## src/rtl/axi_lite_uart_tx.sv

```systemverilog
`default_nettype none
// +--------------------------------------------------------------------------+
// | Module   : axi_lite_uart_tx                                              |
// | Brief    : AXI4-Lite (64-bit) console UART transmitter. Software writes  |
// |            bytes into a TX FIFO. The bytes are serialised 8N1 (or 8E1)   |
// |            at a programmable divisor. Status and divisor registers are   |
// |            readable.                                                     |
// | Options  : UART_TX_PARITY_EN - insert an even-parity bit before stop     |
// | Revision : 1.0 - initial release                                         |
// +--------------------------------------------------------------------------+
module axi_lite_uart_tx #(
   parameter logic [31:0] BASE_ADDR  = 32'h2000_0000,
   parameter int unsigned FIFO_DEPTH = 8,
   parameter logic [15:0] DIV_RST    = 16'd867
) (
   input  logic        CLK,
   input  logic        RSTn,
   input  logic [31:0] UART_AWADDR,
   input  logic        UART_AWVALID,
   output logic        UART_AWREADY,
   input  logic [63:0] UART_WDATA,
   input  logic [7:0]  UART_WSTRB,
   input  logic        UART_WVALID,
   output logic        UART_WREADY,
   output logic [1:0]  UART_BRESP,
   output logic        UART_BVALID,
   input  logic        UART_BREADY,
   input  logic [31:0] UART_ARADDR,
   input  logic        UART_ARVALID,
   output logic        UART_ARREADY,
   output logic [63:0] UART_RDATA,
   output logic [1:0]  UART_RRESP,
   output logic        UART_RVALID,
   input  logic        UART_RREADY,
   output logic        UART_TXD,
   output logic        TX_EMPTY
);

   localparam int unsigned c_IDX_W      = $clog2(FIFO_DEPTH);
   localparam int unsigned c_PTR_W      = c_IDX_W + 1;
   localparam logic [1:0]  c_OFF_TXDATA = 2'd0;
   localparam logic [1:0]  c_OFF_STATUS = 2'd1;
   localparam logic [1:0]  c_OFF_DIV    = 2'd2;
   localparam logic [1:0]  c_RESP_OKAY  = 2'b00;
   localparam logic [1:0]  c_RESP_SLV   = 2'b10;
`ifdef UART_TX_PARITY_EN
   localparam logic        c_PARITY_ON  = 1'b1;
`else
   localparam logic        c_PARITY_ON  = 1'b0;
`endif

   typedef enum logic [2:0] {
      S_IDLE   = 3'd0,
      S_START  = 3'd1,
      S_DATA   = 3'd2,
`ifdef UART_TX_PARITY_EN
      S_PARITY = 3'd3,
`endif
      S_STOP   = 3'd4
   } tx_state_t;

   // Bus-side registers
   logic               r_awready, r_bvalid, r_arready, r_rvalid;
   logic [1:0]         r_bresp, r_rresp;
   logic [63:0]        r_rdata;
   logic [15:0]        r_div;

   // FIFO storage and pointers (extra MSB distinguishes full from empty)
   logic [7:0]         r_fifo_mem [FIFO_DEPTH];
   logic [c_PTR_W-1:0] r_wptr, r_rptr;
   logic [c_PTR_W-1:0] w_count;
   logic [31:0]        w_count32;
   logic [3:0]         w_count_sat;
   logic               w_fifo_empty, w_fifo_full;
   logic [7:0]         w_fifo_head;
   logic               w_push_req, w_push, w_pop;

   // Transmitter
   tx_state_t          r_state, w_state_nxt;
   logic [15:0]        r_baud_cnt, w_baud_nxt;
   logic [15:0]        r_div_lat, w_div_lat_nxt;
   logic [7:0]         r_shift, w_shift_nxt;
   logic [2:0]         r_bit_idx, w_bit_nxt;
   logic               r_txd, w_txd_nxt;
   logic               r_parity, w_parity_nxt;
   logic               w_bit_end, w_load;

   // Decode
   logic               w_wr_hs, w_wr_in_win, w_rd_hs, w_rd_in_win;
   logic [1:0]         w_wr_off, w_rd_off;
   logic [1:0]         w_wr_resp, w_rd_resp;
   logic [63:0]        w_rd_data, w_status;
   logic               w_unused_bits;

   assign w_unused_bits = ^{UART_AWADDR[2:0], UART_ARADDR[2:0], UART_WDATA[63:16], UART_WSTRB[7:2]};

   assign w_wr_hs     = r_awready & UART_AWVALID & UART_WVALID;
   assign w_wr_in_win = (UART_AWADDR[31:5] == BASE_ADDR[31:5]);
   assign w_wr_off    = UART_AWADDR[4:3];
   assign w_rd_hs     = r_arready & UART_ARVALID;
   assign w_rd_in_win = (UART_ARADDR[31:5] == BASE_ADDR[31:5]);
   assign w_rd_off    = UART_ARADDR[4:3];

   assign w_count      = r_wptr - r_rptr;
   assign w_count32    = 32'(w_count);
   assign w_count_sat  = (w_count32 > 32'd15) ? 4'hF : w_count32[3:0];
   assign w_fifo_empty = (r_wptr == r_rptr);
   assign w_fifo_full  = (r_wptr[c_IDX_W] != r_rptr[c_IDX_W]) &&
                         (r_wptr[c_IDX_W-1:0] == r_rptr[c_IDX_W-1:0]);
   assign w_fifo_head  = r_fifo_mem[r_rptr[c_IDX_W-1:0]];

   // A pop in the same cycle frees the slot, so a push into a full FIFO still succeeds
   assign w_push_req = w_wr_hs & w_wr_in_win & (w_wr_off == c_OFF_TXDATA) & UART_WSTRB[0];
   assign w_push     = w_push_req & (~w_fifo_full | w_pop);

   assign w_status = {56'd0, w_count_sat, c_PARITY_ON, (r_state != S_IDLE), w_fifo_empty, w_fifo_full};

   // Write response: decode errors and dropped bytes report SLVERR
   always_comb begin
      w_wr_resp = c_RESP_OKAY;
      if (!w_wr_in_win) begin
         w_wr_resp = c_RESP_SLV;
      end else begin
         case (w_wr_off)
            c_OFF_TXDATA: if (w_push_req && !w_push) w_wr_resp = c_RESP_SLV;
            c_OFF_STATUS: w_wr_resp = c_RESP_OKAY;
            c_OFF_DIV:    w_wr_resp = c_RESP_OKAY;
            default:      w_wr_resp = c_RESP_SLV;
         endcase
      end
   end

   // Read data mux
   always_comb begin
      w_rd_data = 64'd0;
      w_rd_resp = c_RESP_OKAY;
      if (!w_rd_in_win) begin
         w_rd_resp = c_RESP_SLV;
      end else begin
         case (w_rd_off)
            c_OFF_TXDATA: w_rd_data = 64'd0;
            c_OFF_STATUS: w_rd_data = w_status;
            c_OFF_DIV:    w_rd_data = {48'd0, r_div};
            default:      w_rd_resp = c_RESP_SLV;
         endcase
      end
   end

   // Write channel: AW/W accepted together; ready pre-asserts when the B slot frees up
   always_ff @(posedge CLK or negedge RSTn) begin
      if (!RSTn) begin
         r_awready <= 1'b0;
         r_bvalid  <= 1'b0;
         r_bresp   <= 2'b00;
      end else begin
         r_awready <= UART_AWVALID & UART_WVALID & ~r_awready & (~r_bvalid | UART_BREADY);
         if (w_wr_hs) begin
            r_bvalid <= 1'b1;
            r_bresp  <= w_wr_resp;
         end else if (r_bvalid && UART_BREADY) begin
            r_bvalid <= 1'b0;
         end
      end
   end

   // Divisor register with byte-lane merge
   always_ff @(posedge CLK or negedge RSTn) begin
      if (!RSTn) begin
         r_div <= DIV_RST;
      end else if (w_wr_hs && w_wr_in_win && (w_wr_off == c_OFF_DIV)) begin
         if (UART_WSTRB[0]) r_div[7:0]  <= UART_WDATA[7:0];
         if (UART_WSTRB[1]) r_div[15:8] <= UART_WDATA[15:8];
      end
   end

   // Read channel: one outstanding read, response held until RREADY
   always_ff @(posedge CLK or negedge RSTn) begin
      if (!RSTn) begin
         r_arready <= 1'b0;
         r_rvalid  <= 1'b0;
         r_rresp   <= 2'b00;
         r_rdata   <= 64'd0;
      end else begin
         r_arready <= UART_ARVALID & ~r_arready & (~r_rvalid | UART_RREADY);
         if (w_rd_hs) begin
            r_rvalid <= 1'b1;
            r_rresp  <= w_rd_resp;
            r_rdata  <= w_rd_data;
         end else if (r_rvalid && UART_RREADY) begin
            r_rvalid <= 1'b0;
         end
      end
   end

   // FIFO storage; contents need no reset since the pointers define validity
   always_ff @(posedge CLK) begin
      if (w_push) r_fifo_mem[r_wptr[c_IDX_W-1:0]] <= UART_WDATA[7:0];
   end

   // FIFO pointers
   always_ff @(posedge CLK or negedge RSTn) begin
      if (!RSTn) begin
         r_wptr <= '0;
         r_rptr <= '0;
      end else begin
         if (w_push) r_wptr <= r_wptr + c_PTR_W'(1);
         if (w_pop)  r_rptr <= r_rptr + c_PTR_W'(1);
      end
   end

   assign w_bit_end = (r_baud_cnt == r_div_lat);

   // Transmitter next-state: each bit lasts r_div_lat+1 cycles; a waiting byte loads straight out of STOP
   always_comb begin
      w_state_nxt   = r_state;
      w_baud_nxt    = r_baud_cnt;
      w_div_lat_nxt = r_div_lat;
      w_shift_nxt   = r_shift;
      w_bit_nxt     = r_bit_idx;
      w_txd_nxt     = r_txd;
      w_parity_nxt  = r_parity;
      w_load        = 1'b0;
      w_pop         = 1'b0;
      case (r_state)
         S_IDLE: begin
            w_txd_nxt = 1'b1;
            if (!w_fifo_empty) w_load = 1'b1;
         end
         S_START: begin
            if (w_bit_end) begin
               w_baud_nxt  = 16'd0;
               w_state_nxt = S_DATA;
               w_bit_nxt   = 3'd0;
               w_txd_nxt   = r_shift[0];
            end else begin
               w_baud_nxt = r_baud_cnt + 16'd1;
            end
         end
         S_DATA: begin
            if (w_bit_end) begin
               w_baud_nxt = 16'd0;
               if (r_bit_idx == 3'd7) begin
`ifdef UART_TX_PARITY_EN
                  w_state_nxt = S_PARITY;
                  w_txd_nxt   = r_parity;
`else
                  w_state_nxt = S_STOP;
                  w_txd_nxt   = 1'b1;
`endif
               end else begin
                  w_bit_nxt   = r_bit_idx + 3'd1;
                  w_shift_nxt = {1'b0, r_shift[7:1]};
                  w_txd_nxt   = r_shift[1];
               end
            end else begin
               w_baud_nxt = r_baud_cnt + 16'd1;
            end
         end
`ifdef UART_TX_PARITY_EN
         S_PARITY: begin
            if (w_bit_end) begin
               w_baud_nxt  = 16'd0;
               w_state_nxt = S_STOP;
               w_txd_nxt   = 1'b1;
            end else begin
               w_baud_nxt = r_baud_cnt + 16'd1;
            end
         end
`endif
         S_STOP: begin
            if (w_bit_end) begin
               w_baud_nxt = 16'd0;
               if (!w_fifo_empty) w_load = 1'b1;
               else               w_state_nxt = S_IDLE;
            end else begin
               w_baud_nxt = r_baud_cnt + 16'd1;
            end
         end
         default: begin
            w_state_nxt = S_IDLE;
            w_txd_nxt   = 1'b1;
         end
      endcase
      if (w_load) begin
         w_pop         = 1'b1;
         w_state_nxt   = S_START;
         w_txd_nxt     = 1'b0;
         w_baud_nxt    = 16'd0;
         w_div_lat_nxt = r_div;
         w_shift_nxt   = w_fifo_head;
         w_bit_nxt     = 3'd0;
         w_parity_nxt  = ^w_fifo_head;
      end
   end

   // Transmitter state register; TXD is registered so it never glitches
   always_ff @(posedge CLK or negedge RSTn) begin
      if (!RSTn) begin
         r_state    <= S_IDLE;
         r_baud_cnt <= 16'd0;
         r_div_lat  <= DIV_RST;
         r_shift    <= 8'd0;
         r_bit_idx  <= 3'd0;
         r_txd      <= 1'b1;
         r_parity   <= 1'b0;
      end else begin
         r_state    <= w_state_nxt;
         r_baud_cnt <= w_baud_nxt;
         r_div_lat  <= w_div_lat_nxt;
         r_shift    <= w_shift_nxt;
         r_bit_idx  <= w_bit_nxt;
         r_txd      <= w_txd_nxt;
         r_parity   <= w_parity_nxt;
      end
   end

   assign UART_AWREADY = r_awready;
   assign UART_WREADY  = r_awready;
   assign UART_BVALID  = r_bvalid;
   assign UART_BRESP   = r_bresp;
   assign UART_ARREADY = r_arready;
   assign UART_RVALID  = r_rvalid;
   assign UART_RRESP   = r_rresp;
   assign UART_RDATA   = r_rdata;
   assign UART_TXD     = r_txd;
   assign TX_EMPTY     = w_fifo_empty & (r_state == S_IDLE);

endmodule
`default_nettype wire

```

## config.mk

```make
export PLATFORM = asap7
export DESIGN_NAME = axi_lite_uart_tx
export DESIGN_NICKNAME = d
export VERILOG_FILES = /design/src/rtl/axi_lite_uart_tx.sv
export SDC_FILE = /design/constraint.sdc
export NUM_CORES = 1
export LEC_CHECK = 0
export BUFFER_PORTS_ARGS = -buffer_cell BUFx4_ASAP7_75t_R
export CORE_MARGIN = 2
export CORE_UTILIZATION = 52
export CORNER = BC
export DETAILED_ROUTE_END_ITERATION = 8
export PLACE_DENSITY = 0.86
export SKIP_LAST_GASP = 1
export SYNTH_ARGS = -nofsm -noshare
export SYNTH_HDL_FRONTEND = slang
export SYNTH_SLANG_ARGS = --single-unit
```

## constraint.sdc

```tcl
# times in ps, capacitances in fF
create_clock -name CLK -period 645 [get_ports CLK]
set_input_delay 96.75 -clock CLK [delete_from_list [all_inputs] [get_ports CLK]]
set_output_delay 96.75 -clock CLK [all_outputs]
set_load 2 [all_outputs]
```

==> impl_metrics.py, run 1 <==
metrics = {
    "final_layout": {
        "area_growth_pct": 14.8,
        "nFillCells": 1092,
        "fin_cells": 1164,
        "design_area_sq_um": 140,
        "nets": 1184,
        "drive_gt1_share_pct": 34.0,
        "mostFrequentLayoutCell": "NAND2x1",
        "mostFrequentLayoutCells": "127 x NAND2x1, 108 x BUFx4, 102 x OA21x2",
        "antenna_cells": 0,
        "fin_util_pct": 60.9,
    },
    "synthesis": {
        "synthArstFlopShare_pct": 59.2,
        "synth_warnings": 1,
        "netlist.area_leader.share_pct": 28.8,
        "synth_seq_area_share_pct": 44.1,
        "synth-main-ff-cell": "DFFASRHQNx1",
        "syn_area_per_cell_sq_um": 0.140,
        "synth_cell_types": 41,
        "synth-seq-cells": 157,
        "synth.area.top_cells": "DFFASRHQNx1 29%, DFFHQNx1 15%, NAND2x1 9.1%, OA21x2 8.5%, BUFx2 4.8%",
        "postSynthCellCount": 870,
        "syn_area_sq_um": 122,
        "yosys.area.top_type": "DFFASRHQNx1",
    },
    "cts": {
        "clkTransAtPathRegs_ps": 12,
        "cts.sink_count": 157,
        "clockBufferDepth": 2,
        "hold_buffers": 0,
        "root_buffer": "BUFx4",
        "h-tree-depth": 4,
        "tritoncts": "done",
        "cts_buffers": 17,
        "ctsResizeCount": 0,
        "cts_setup_buffers": 0,
        "clkLatencyLatePin_ps": 63,
    },
    "route": {
        "num_vias": 8150,
        "m4_wirelength_um": 202,
        "drc": 0,
        "wl_m2_um": 776,
        "routed_via_density": 7.00,
        "antenna_left": 0,
        "wl_m3_mm": 1.24,
        "drt_iter0_markers": 204,
        "wl_per_cell_um": 2.08,
        "drt-total-wl_mm": 2.42,
        "first_pass_iters": 4,
    },
    "grt": {
        "grt_pass1_vias": 7713,
        "grt_pass1_wl_mm": 3.80,
        "grt_max_degree": 94,
        "grt_overflow_total": 0,
        "track_usage_pct": 7.77,
    },
    "die": {
        "io_pins": 218,
        "dieWidth_um": 19.3,
        "fp-row-count": 56,
        "die_area_sq_um": 374,
        "initial_core_util_pct": 53.1,
        "die_h_um": 19.3,
        "coreArea_sq_um": 230,
    },
    "power": {
        "netSwitchingFraction_pct": 25.7,
        "peakVddDrop_mv": 2.44,
        "clockPowerShare_pct": 52.5,
        "switchingPower_uw": 183,
        "power.share.sequential_pct": 41.4,
        "intPower_uw": 531,
        "cellLeakagePower_nw": 85.2,
        "power_frac_comb_pct": 6.2,
        "p_per_area_nw_per_um2": 5090,
    },
    "sta": {
        "relSlewSlack_pct": 30.2,
        "period_minus_slack_ps": 420,
        "final-setup-viol-count": 0,
        "fmax_ghz": 2.38,
        "final.setup.tns_ps": 0,
        "rsz0062_at_grt": "false",
        "hold_slack_ps": 38.8,
        "post-route-period-util_pct": 65.1,
        "fin_worst_skew_ps": 4.61,
        "max_slew.worst_pin.slew_ps": 223,
        "hold_violations": 0,
        "slew_violations": 0,
    },
    "place": {
        "gp_congestion": 0.553,
        "placed_cell_area_sq_um": 134,
        "io_buffer_count": 107,
        "hpwlAfterDp_mm": 1.79,
        "placedCellCount": 1132,
    },
    "hold_path": {
        "min_path_type": "reg2reg",
    },
    "setup_path": {
        "cp-end-kind": "output port",
        "cp_max_fo": 68,
        "worstPathArrival_ps": 323,
        "worst-setup-path-type": "reg2out",
        "cp-start-kind": "register",
        "worstPathRequired_ps": 548,
    },
    "run": {
        "cap_violations": 0,
    },
    "status": {
        "status": "finished, final reports clean",
    },
}
==> final cells by class <==
type | count | area (sq um) | share of cell area [%]
Clock buffer | 24 | 4.81 | 3.43
Clock inverter | 8 | 1.06 | 0.759
Inverter | 93 | 4.07 | 2.90
Multi-Input combinational cell | 519 | 55.9 | 39.8
Sequential cell | 157 | 53.9 | 38.4
Tap cell | 112 | 3.27 | 2.33
Tie cell | 143 | 6.25 | 4.46
Timing Repair Buffer | 108 | 11.0 | 7.85
==> per-layer routing <==
metal / up-vias / share of wire, % / track usage, %
M6: 0 / 0 / 0
M1: 3070 / - / -
M7: - / 0 / 0
M4: 159 / 8.3 / 2.00
M5: 0 / 8.3 / 3.19
M2: 4403 / 32 / 15.9
M3: 518 / 51 / 16.7
==> power groups by stage <==
stage	Combinational, mW	Sequential (mW)	Clock, mW
floorplan	0.0245	0.304	0
global placement	0.0429	0.304	0
detailed placement	0.0432	0.304	0
CTS	0.0433	0.296	0.375
global route	0.0464	0.295	0.388
finish	0.0439	0.295	0.375
==> critical path, cell delays in order (launching register included) <==
cell,delay [ps]
DFFASRHQNx1,40
BUFx3,39
XNOR2x2,47
AND4x1,20
NAND2x1,19
INVx1,11
BUFx4,22
==> registers in the layout (all words and copies together) (netlist names) <==
register      count
UART_BRESP        1
UART_ARREADY      1
r_state           3
r_fifo_mem       64
UART_BVALID       1
r_bit_idx         3
UART_RDATA       16
UART_AWREADY      1
r_div_lat        16
r_shift           8
r_div            16
r_wptr            4
UART_RRESP        1
UART_TXD          1
r_rptr            4
r_baud_cnt       16
UART_RVALID       1
==> final timing paths <==
| path | endpoint | slack (ps) | cells after the start | start |
|---|---|---|---|---|
| max in group asynchronous | r_div[0]$_DFFE_PN1P_ | 491 | 1 | RSTn |
| min reg2reg | UART_RDATA[13]$_DFFE_PN0P_ | 39 | 1 | UART_RDATA[13]$_DFFE_PN0P_ |
| min in group asynchronous | r_baud_cnt[8]$_DFFE_PN0P_ | 68 | 1 | RSTn |
| max | TX_EMPTY | 225 | 6 | r_rptr[0]$_DFFE_PN0P_ |
| min | UART_RDATA[13]$_DFFE_PN0P_ | 39 | 1 | UART_RDATA[13]$_DFFE_PN0P_ |
| max reg2reg | r_wptr[3]$_DFFE_PN0P_ | 241 | 7 | r_rptr[0]$_DFFE_PN0P_ |
==> cell families after synthesis <==
kind of cell | synth area share, %
DFF | 44.1
and+or+nand+nor | 18.6
other | 0.0716
xor gates and xnor gates | 4.33
buffers and inverters | 10.1
adders and majority gates | 0.334
AOI/OAI and AO/OA | 22.4
==> Yosys cell counts (all sizes together) (2+ instances only) <==
master	number
AND4	3
NAND2	127
OA21	102
OAI21	14
OAI22	9
OA22	2
AO22	8
INV	93
XNOR2	10
AO32	4
XOR2	23
AND3	8
DFFASRHQN	93
AND2	19
OR3	38
AO21	28
AOI221	7
BUF	99
AO221	2
NOR2	7
FA	2
DFFHQN	64
OR4	18
AOI21	18
AO211	8
OR5	13
OA211	34
OR2	13
==> through the flow <==
stage	setup WS (ps)	total power [mW]
floorplan	326	0.328
global placement	283	0.347
detailed placement	280	0.347
CTS	258	0.714
global route	230	0.729
finish	225	0.714
Note: power is estimated with default switching activity, not from simulation.
==> inputs of run 2 (changes only) <==
CORE_UTILIZATION = 50   (was 52)
clock period = 360 ps   (was 645 ps; I/O delays follow)
==> impl_metrics.py, run 2 (synthesis results as in run 1) <==
metrics = {
    "grt": {
        "grt_pass1_vias": 7736,
        "grt_overflow_total": 0,
        "grt_max_degree": 72,
        "grt_pass1_wl_mm": 3.88,
        "track_usage_pct": 7.66,
    },
    "sta": {
        "post-route-period-util_pct": 85.5,
        "final.setup.tns_ps": 0,
        "hold_slack_ps": 6.82,
        "final-setup-viol-count": 0,
        "rsz0062_at_grt": "false",
        "max_slew.worst_pin.slew_ps": 205,
        "relSlewSlack_pct": 35.8,
        "fin_worst_skew_ps": 5.87,
        "fmax_ghz": 3.25,
        "period_minus_slack_ps": 308,
        "slew_violations": 0,
        "hold_violations": 0,
    },
    "setup_path": {
        "path_cells": "XOR2x2 -> OR4x1 -> OR5x1 -> OA21x2 -> OR2x2 -> NAND2x1 -> OA21x2",
        "critical-path-slowest-cell": "OR2x2",
        "cp_max_fo": 31,
        "cp-end-kind": "register",
        "worstPathRequired_ps": 409,
        "cp-start-kind": "register",
        "crit_top_cell": "OA21x2",
        "worstPathArrival_ps": 356,
        "worst-setup-path-type": "reg2reg",
        "slowest_delay_ps": 64,
    },
    "place": {
        "hpwlAfterDp_mm": 1.85,
        "placed_cell_area_sq_um": 135,
        "io_buffer_count": 107,
        "placedCellCount": 1140,
        "gp_congestion": 0.563,
    },
    "power": {
        "cellLeakagePower_nw": 85.8,
        "total_power_mw": 1.27,
        "intPower_uw": 918,
        "switchingPower_uw": 351,
        "power.share.sequential_pct": 41.6,
        "power_frac_comb_pct": 6.3,
        "peakVddDrop_mv": 4.07,
        "clockPowerShare_pct": 52.1,
        "netSwitchingFraction_pct": 27.7,
        "p_per_area_nw_per_um2": 8930,
    },
    "die": {
        "io_pins": 218,
        "fp-row-count": 57,
        "die_h_um": 19.6,
        "die_area_sq_um": 385,
        "coreArea_sq_um": 239,
        "dieWidth_um": 19.6,
        "initial_core_util_pct": 51.1,
    },
    "final_layout": {
        "area_growth_pct": 16.2,
        "antenna_cells": 0,
        "largest_reg_flops": 64,
        "drive_gt1_share_pct": 34.5,
        "mostFrequentLayoutCells": "127 x NAND2x1, 108 x BUFx4, 102 x OA21x2",
        "mostFrequentLayoutCell": "NAND2x1",
        "multi_input_area_sq_um": 55.9,
        "fin_cells": 1173,
        "nFillCells": 1117,
        "seqCellArea_sq_um": 53.9,
        "design_area_sq_um": 142,
        "nets": 1191,
    },
    "cts": {
        "cts_setup_buffers": 0,
        "hold_buffers": 1,
        "clockBufferDepth": 2,
        "root_buffer": "BUFx4",
        "cts_buffers": 17,
        "ctsResizeCount": 0,
        "h-tree-depth": 4,
        "cts.sink_count": 157,
        "clkLatencyLatePin_ps": 64,
        "clkTransAtPathRegs_ps": 14,
        "tritoncts": "done",
    },
    "route": {
        "num_vias": 8273,
        "wl_per_cell_um": 2.11,
        "drt-total-wl_mm": 2.47,
        "wl_m2_um": 783,
        "antenna_left": 0,
        "m4_wirelength_um": 188,
        "first_pass_iters": 4,
        "wl_m3_mm": 1.29,
        "routed_via_density": 7.05,
        "drt_iter0_markers": 180,
        "drc": 0,
    },
    "status": {
        "status": "finished, final reports clean",
    },
    "hold_path": {
        "min_path_type": "in2reg",
    },
    "run": {
        "cap_violations": 0,
    },
}
==> run 2: cell types whose count changed in the layout (fill, tap and decap cells not counted) <==
cell	before	now
BUFx24	2	1
BUFx2	3	1
BUFx3	1	7
CKINVDCx8	0	1
BUFx5	0	1
INVx6	4	1
BUFx4f	1	0
CKINVDCx5p33	0	2
INVx5	1	2
CKINVDCx6p67	1	4
==> run 2: worst paths after layout <==
check                                            from                         end  slack, ps  depth (start not counted)
setup reg to reg            r_baud_cnt[0]$_DFFE_PN0P_    r_div_lat[6]$_DFFE_PN1P_         52                          7
setup / recovery            r_baud_cnt[0]$_DFFE_PN0P_    r_div_lat[6]$_DFFE_PN1P_         52                          7
min in group asynchronous                        RSTn   r_baud_cnt[6]$_DFFE_PN0P_         11                          1
max in group asynchronous                        RSTn    r_div_lat[3]$_DFFE_PN0P_        244                          2
hold / removal                            UART_WVALID      UART_AWREADY$_DFF_PN0_          7                          2
hold reg to reg            UART_RDATA[13]$_DFFE_PN0P_  UART_RDATA[13]$_DFFE_PN0P_         39                          1
==> run 2: routing by layer <==
metal  part of all wire (%)  track usage [%]  vias to the layer above
M7                        0                0                        -
M5                      8.5             3.65                        0
M3                       52             16.4                      517
M6                        0                0                        0
M4                      7.6             1.68                      184
M2                       32             15.5                     4488
M1                        -                -                     3084
==> run 2: cell type report <==
| cell class | instances | area share (%) |
|---|---|---|
| clock buffers | 20 | 2.93 |
| clock inverters | 12 | 1.99 |
| inverters | 93 | 2.86 |
| multi-input cells | 519 | 39.3 |
| flip-flops and latches | 157 | 38.0 |
| well taps | 114 | 2.34 |
| tie cells | 143 | 4.40 |
| repair buffers | 115 | 8.17 |
==> run 2: power groups by stage <==
stage	clock network (mW)	registers [mW]	logic (mW)
2_1_floorplan	0	0.545	0.0438
3_3_place_gp	0	0.545	0.0773
3_5_place_dp	0	0.545	0.0779
4_1_cts	0.664	0.529	0.0783
5_1_grt	0.685	0.528	0.0837
6_report	0.661	0.528	0.0795
==> run 2: worst max-delay path, delay by kind of cell, from the launching register on <==
family / cells / cell delay, ps
AOI/OAI and AO/OA: 2 / 52
xor gates and xnor gates: 1 / 27
DFF: 1 / 62
and+or+nand+nor: 4 / 143
==> run 2: metrics by stage <==
stage | setup WS, ps | utilization [%]
after CTS | 51.1 | 59.3
after detailed placement | 48.9 | 56.4
final | 52.1 | 59.3
after global routing | 40.5 | 59.3
after global placement | 51.3 | 56.4
after floorplan | 84.2 | -
==> inputs of run 3 (changes only) <==
CORE_MARGIN = 1.5   (was 2)
CORE_UTILIZATION = 52   (was 50)
REMOVE_ABC_BUFFERS = 1   (was not set)
clock period = 340 ps   (was 360 ps; I/O delays follow)
==> impl_metrics.py, run 3 (synthesis results as in run 1) <==
metrics = {
    "final_layout": {
        "nets": 1193,
        "mostFrequentLayoutCell": "NAND2x1",
        "drive_gt1_share_pct": 34.6,
        "antenna_cells": 0,
        "mostFrequentLayoutCells": "127 x NAND2x1, 108 x BUFx4, 102 x OA21x2",
        "seqCellArea_sq_um": 53.9,
        "area_growth_pct": 16.7,
        "largest_reg_flops": 64,
        "fin_cells": 1173,
        "nFillCells": 1035,
        "multi_input_area_sq_um": 55.9,
    },
    "setup_path": {
        "worstPathArrival_ps": 339,
        "cp-end-kind": "register",
        "crit_buf_inv": 1,
        "worstPathRequired_ps": 387,
        "critical-path-slowest-cell": "DFFASRHQNx1",
        "critPathTopFamily": "simple AND/OR/NAND/NOR gates",
        "cp_max_fo": 12,
        "cp-start-kind": "register",
        "worst-setup-path-type": "reg2reg",
        "path_cells": "XOR2x2 -> OR4x1 -> OR5x1 -> OA21x2 -> BUFx3 -> OR3x1 -> OR3x1 -> XOR2x2",
        "slowest_delay_ps": 61,
    },
    "sta": {
        "post-route-period-util_pct": 85.8,
        "max_slew.worst_pin.slew_ps": 243,
        "rsz0062_at_grt": "false",
        "fin_worst_skew_ps": 5.08,
        "period_minus_slack_ps": 292,
        "hold_violations": 0,
        "fmax_ghz": 3.43,
        "final-setup-viol-count": 0,
        "hold_slack_ps": 2.65,
        "relSlewSlack_pct": 24.2,
        "slew_violations": 0,
    },
    "place": {
        "hpwlAfterDp_mm": 1.76,
        "placedCellCount": 1140,
        "io_buffer_count": 107,
        "gp_congestion": 0.573,
    },
    "die": {
        "die_area_sq_um": 336,
        "initial_core_util_pct": 52.9,
        "coreArea_sq_um": 231,
        "io_pins": 218,
        "dieWidth_um": 18.3,
        "die_h_um": 18.3,
        "fp-row-count": 56,
    },
    "power": {
        "p_per_area_nw_per_um2": 9490,
        "peakVddDrop_mv": 4.45,
        "cellLeakagePower_nw": 86.3,
    },
    "status": {
        "status": "finished, final reports clean",
    },
    "route": {
        "antenna_left": 0,
        "drc": 0,
        "drt_iter0_markers": 196,
        "routed_via_density": 7.01,
        "drt-total-wl_mm": 2.40,
        "first_pass_iters": 4,
        "wl_per_cell_um": 2.05,
        "num_vias": 8226,
    },
    "run": {
        "cap_violations": 0,
    },
    "cts": {
        "ctsResizeCount": 0,
        "cts_setup_buffers": 0,
        "h-tree-depth": 4,
        "clockBufferDepth": 2,
        "cts_buffers": 17,
        "root_buffer": "BUFx4",
        "clkLatencyLatePin_ps": 65,
        "tritoncts": "done",
        "cts.sink_count": 157,
        "clkTransAtPathRegs_ps": 15,
        "hold_buffers": 1,
    },
    "grt": {
        "grt_max_degree": 94,
        "grt_pass1_wl_mm": 3.80,
        "track_usage_pct": 8.52,
        "grt_pass1_vias": 7685,
        "grt_overflow_total": 0,
    },
    "hold_path": {
        "min_path_type": "in2async",
    },
}
run 3: stage by stage:
| step | worst slack, ps | power, mW | instance area, sq um | utilization, % | TNS (ps) |
|---|---|---|---|---|---|
| floorplan | -102 | 0.603 | 120 | - | -9013 |
| global placement | 35.3 | 0.658 | 135 | 58.5 | 0 |
| detailed placement | 33.2 | 0.659 | 135 | 58.5 | 0 |
| CTS | 48.6 | 1.35 | 143 | 61.7 | 0 |
| global route | 40.6 | 1.38 | 143 | 61.7 | 0 |
| finish | 48.2 | 1.35 | 143 | 61.7 | 0 |
run 3: cell type report:
class | instances | area share, %
flip-flops and latches | 157 | 37.8
repair buffers | 117 | 8.26
inverters | 93 | 2.85
well taps | 112 | 2.29
tie cells | 143 | 4.38
clock inverters | 14 | 2.59
multi-input cells | 519 | 39.2
clock buffers | 18 | 2.67
run 3: final timing paths:
kind | from | end | slack, ps | cells past startpoint
hold / removal | RSTn | r_baud_cnt[11]$_DFFE_PN0P_ | 3 | 1
max in group asynchronous | RSTn | r_div[9]$_DFFE_PN1P_ | 220 | 1
min in group CLK | UART_AWVALID | UART_AWREADY$_DFF_PN0_ | 4 | 2
setup / recovery | r_baud_cnt[0]$_DFFE_PN0P_ | r_rptr[3]$_DFFE_PN0P_ | 48 | 8
hold reg to reg | UART_RDATA[11]$_DFFE_PN0P_ | UART_RDATA[11]$_DFFE_PN0P_ | 39 | 1
setup reg to reg | r_baud_cnt[0]$_DFFE_PN0P_ | r_rptr[3]$_DFFE_PN0P_ | 48 | 8
run 3: per-layer routing:
metal	up-vias	wire, um	track usage [%]
M3	590	1220	17.4
M1	3088	-	-
M7	-	0	0
M6	0	0	0
M5	0	154	3.22
M4	154	235	2.48
M2	4394	798	18.6
run 3: power by group:
part           total [mW]  switching (mW)  internal, mW  leakage [nW]
clock network       0.710           0.348         0.362          5.30
registers           0.560         0.00131         0.559          18.3
logic              0.0835          0.0481        0.0353          62.7
total                1.35           0.398         0.956          86.3
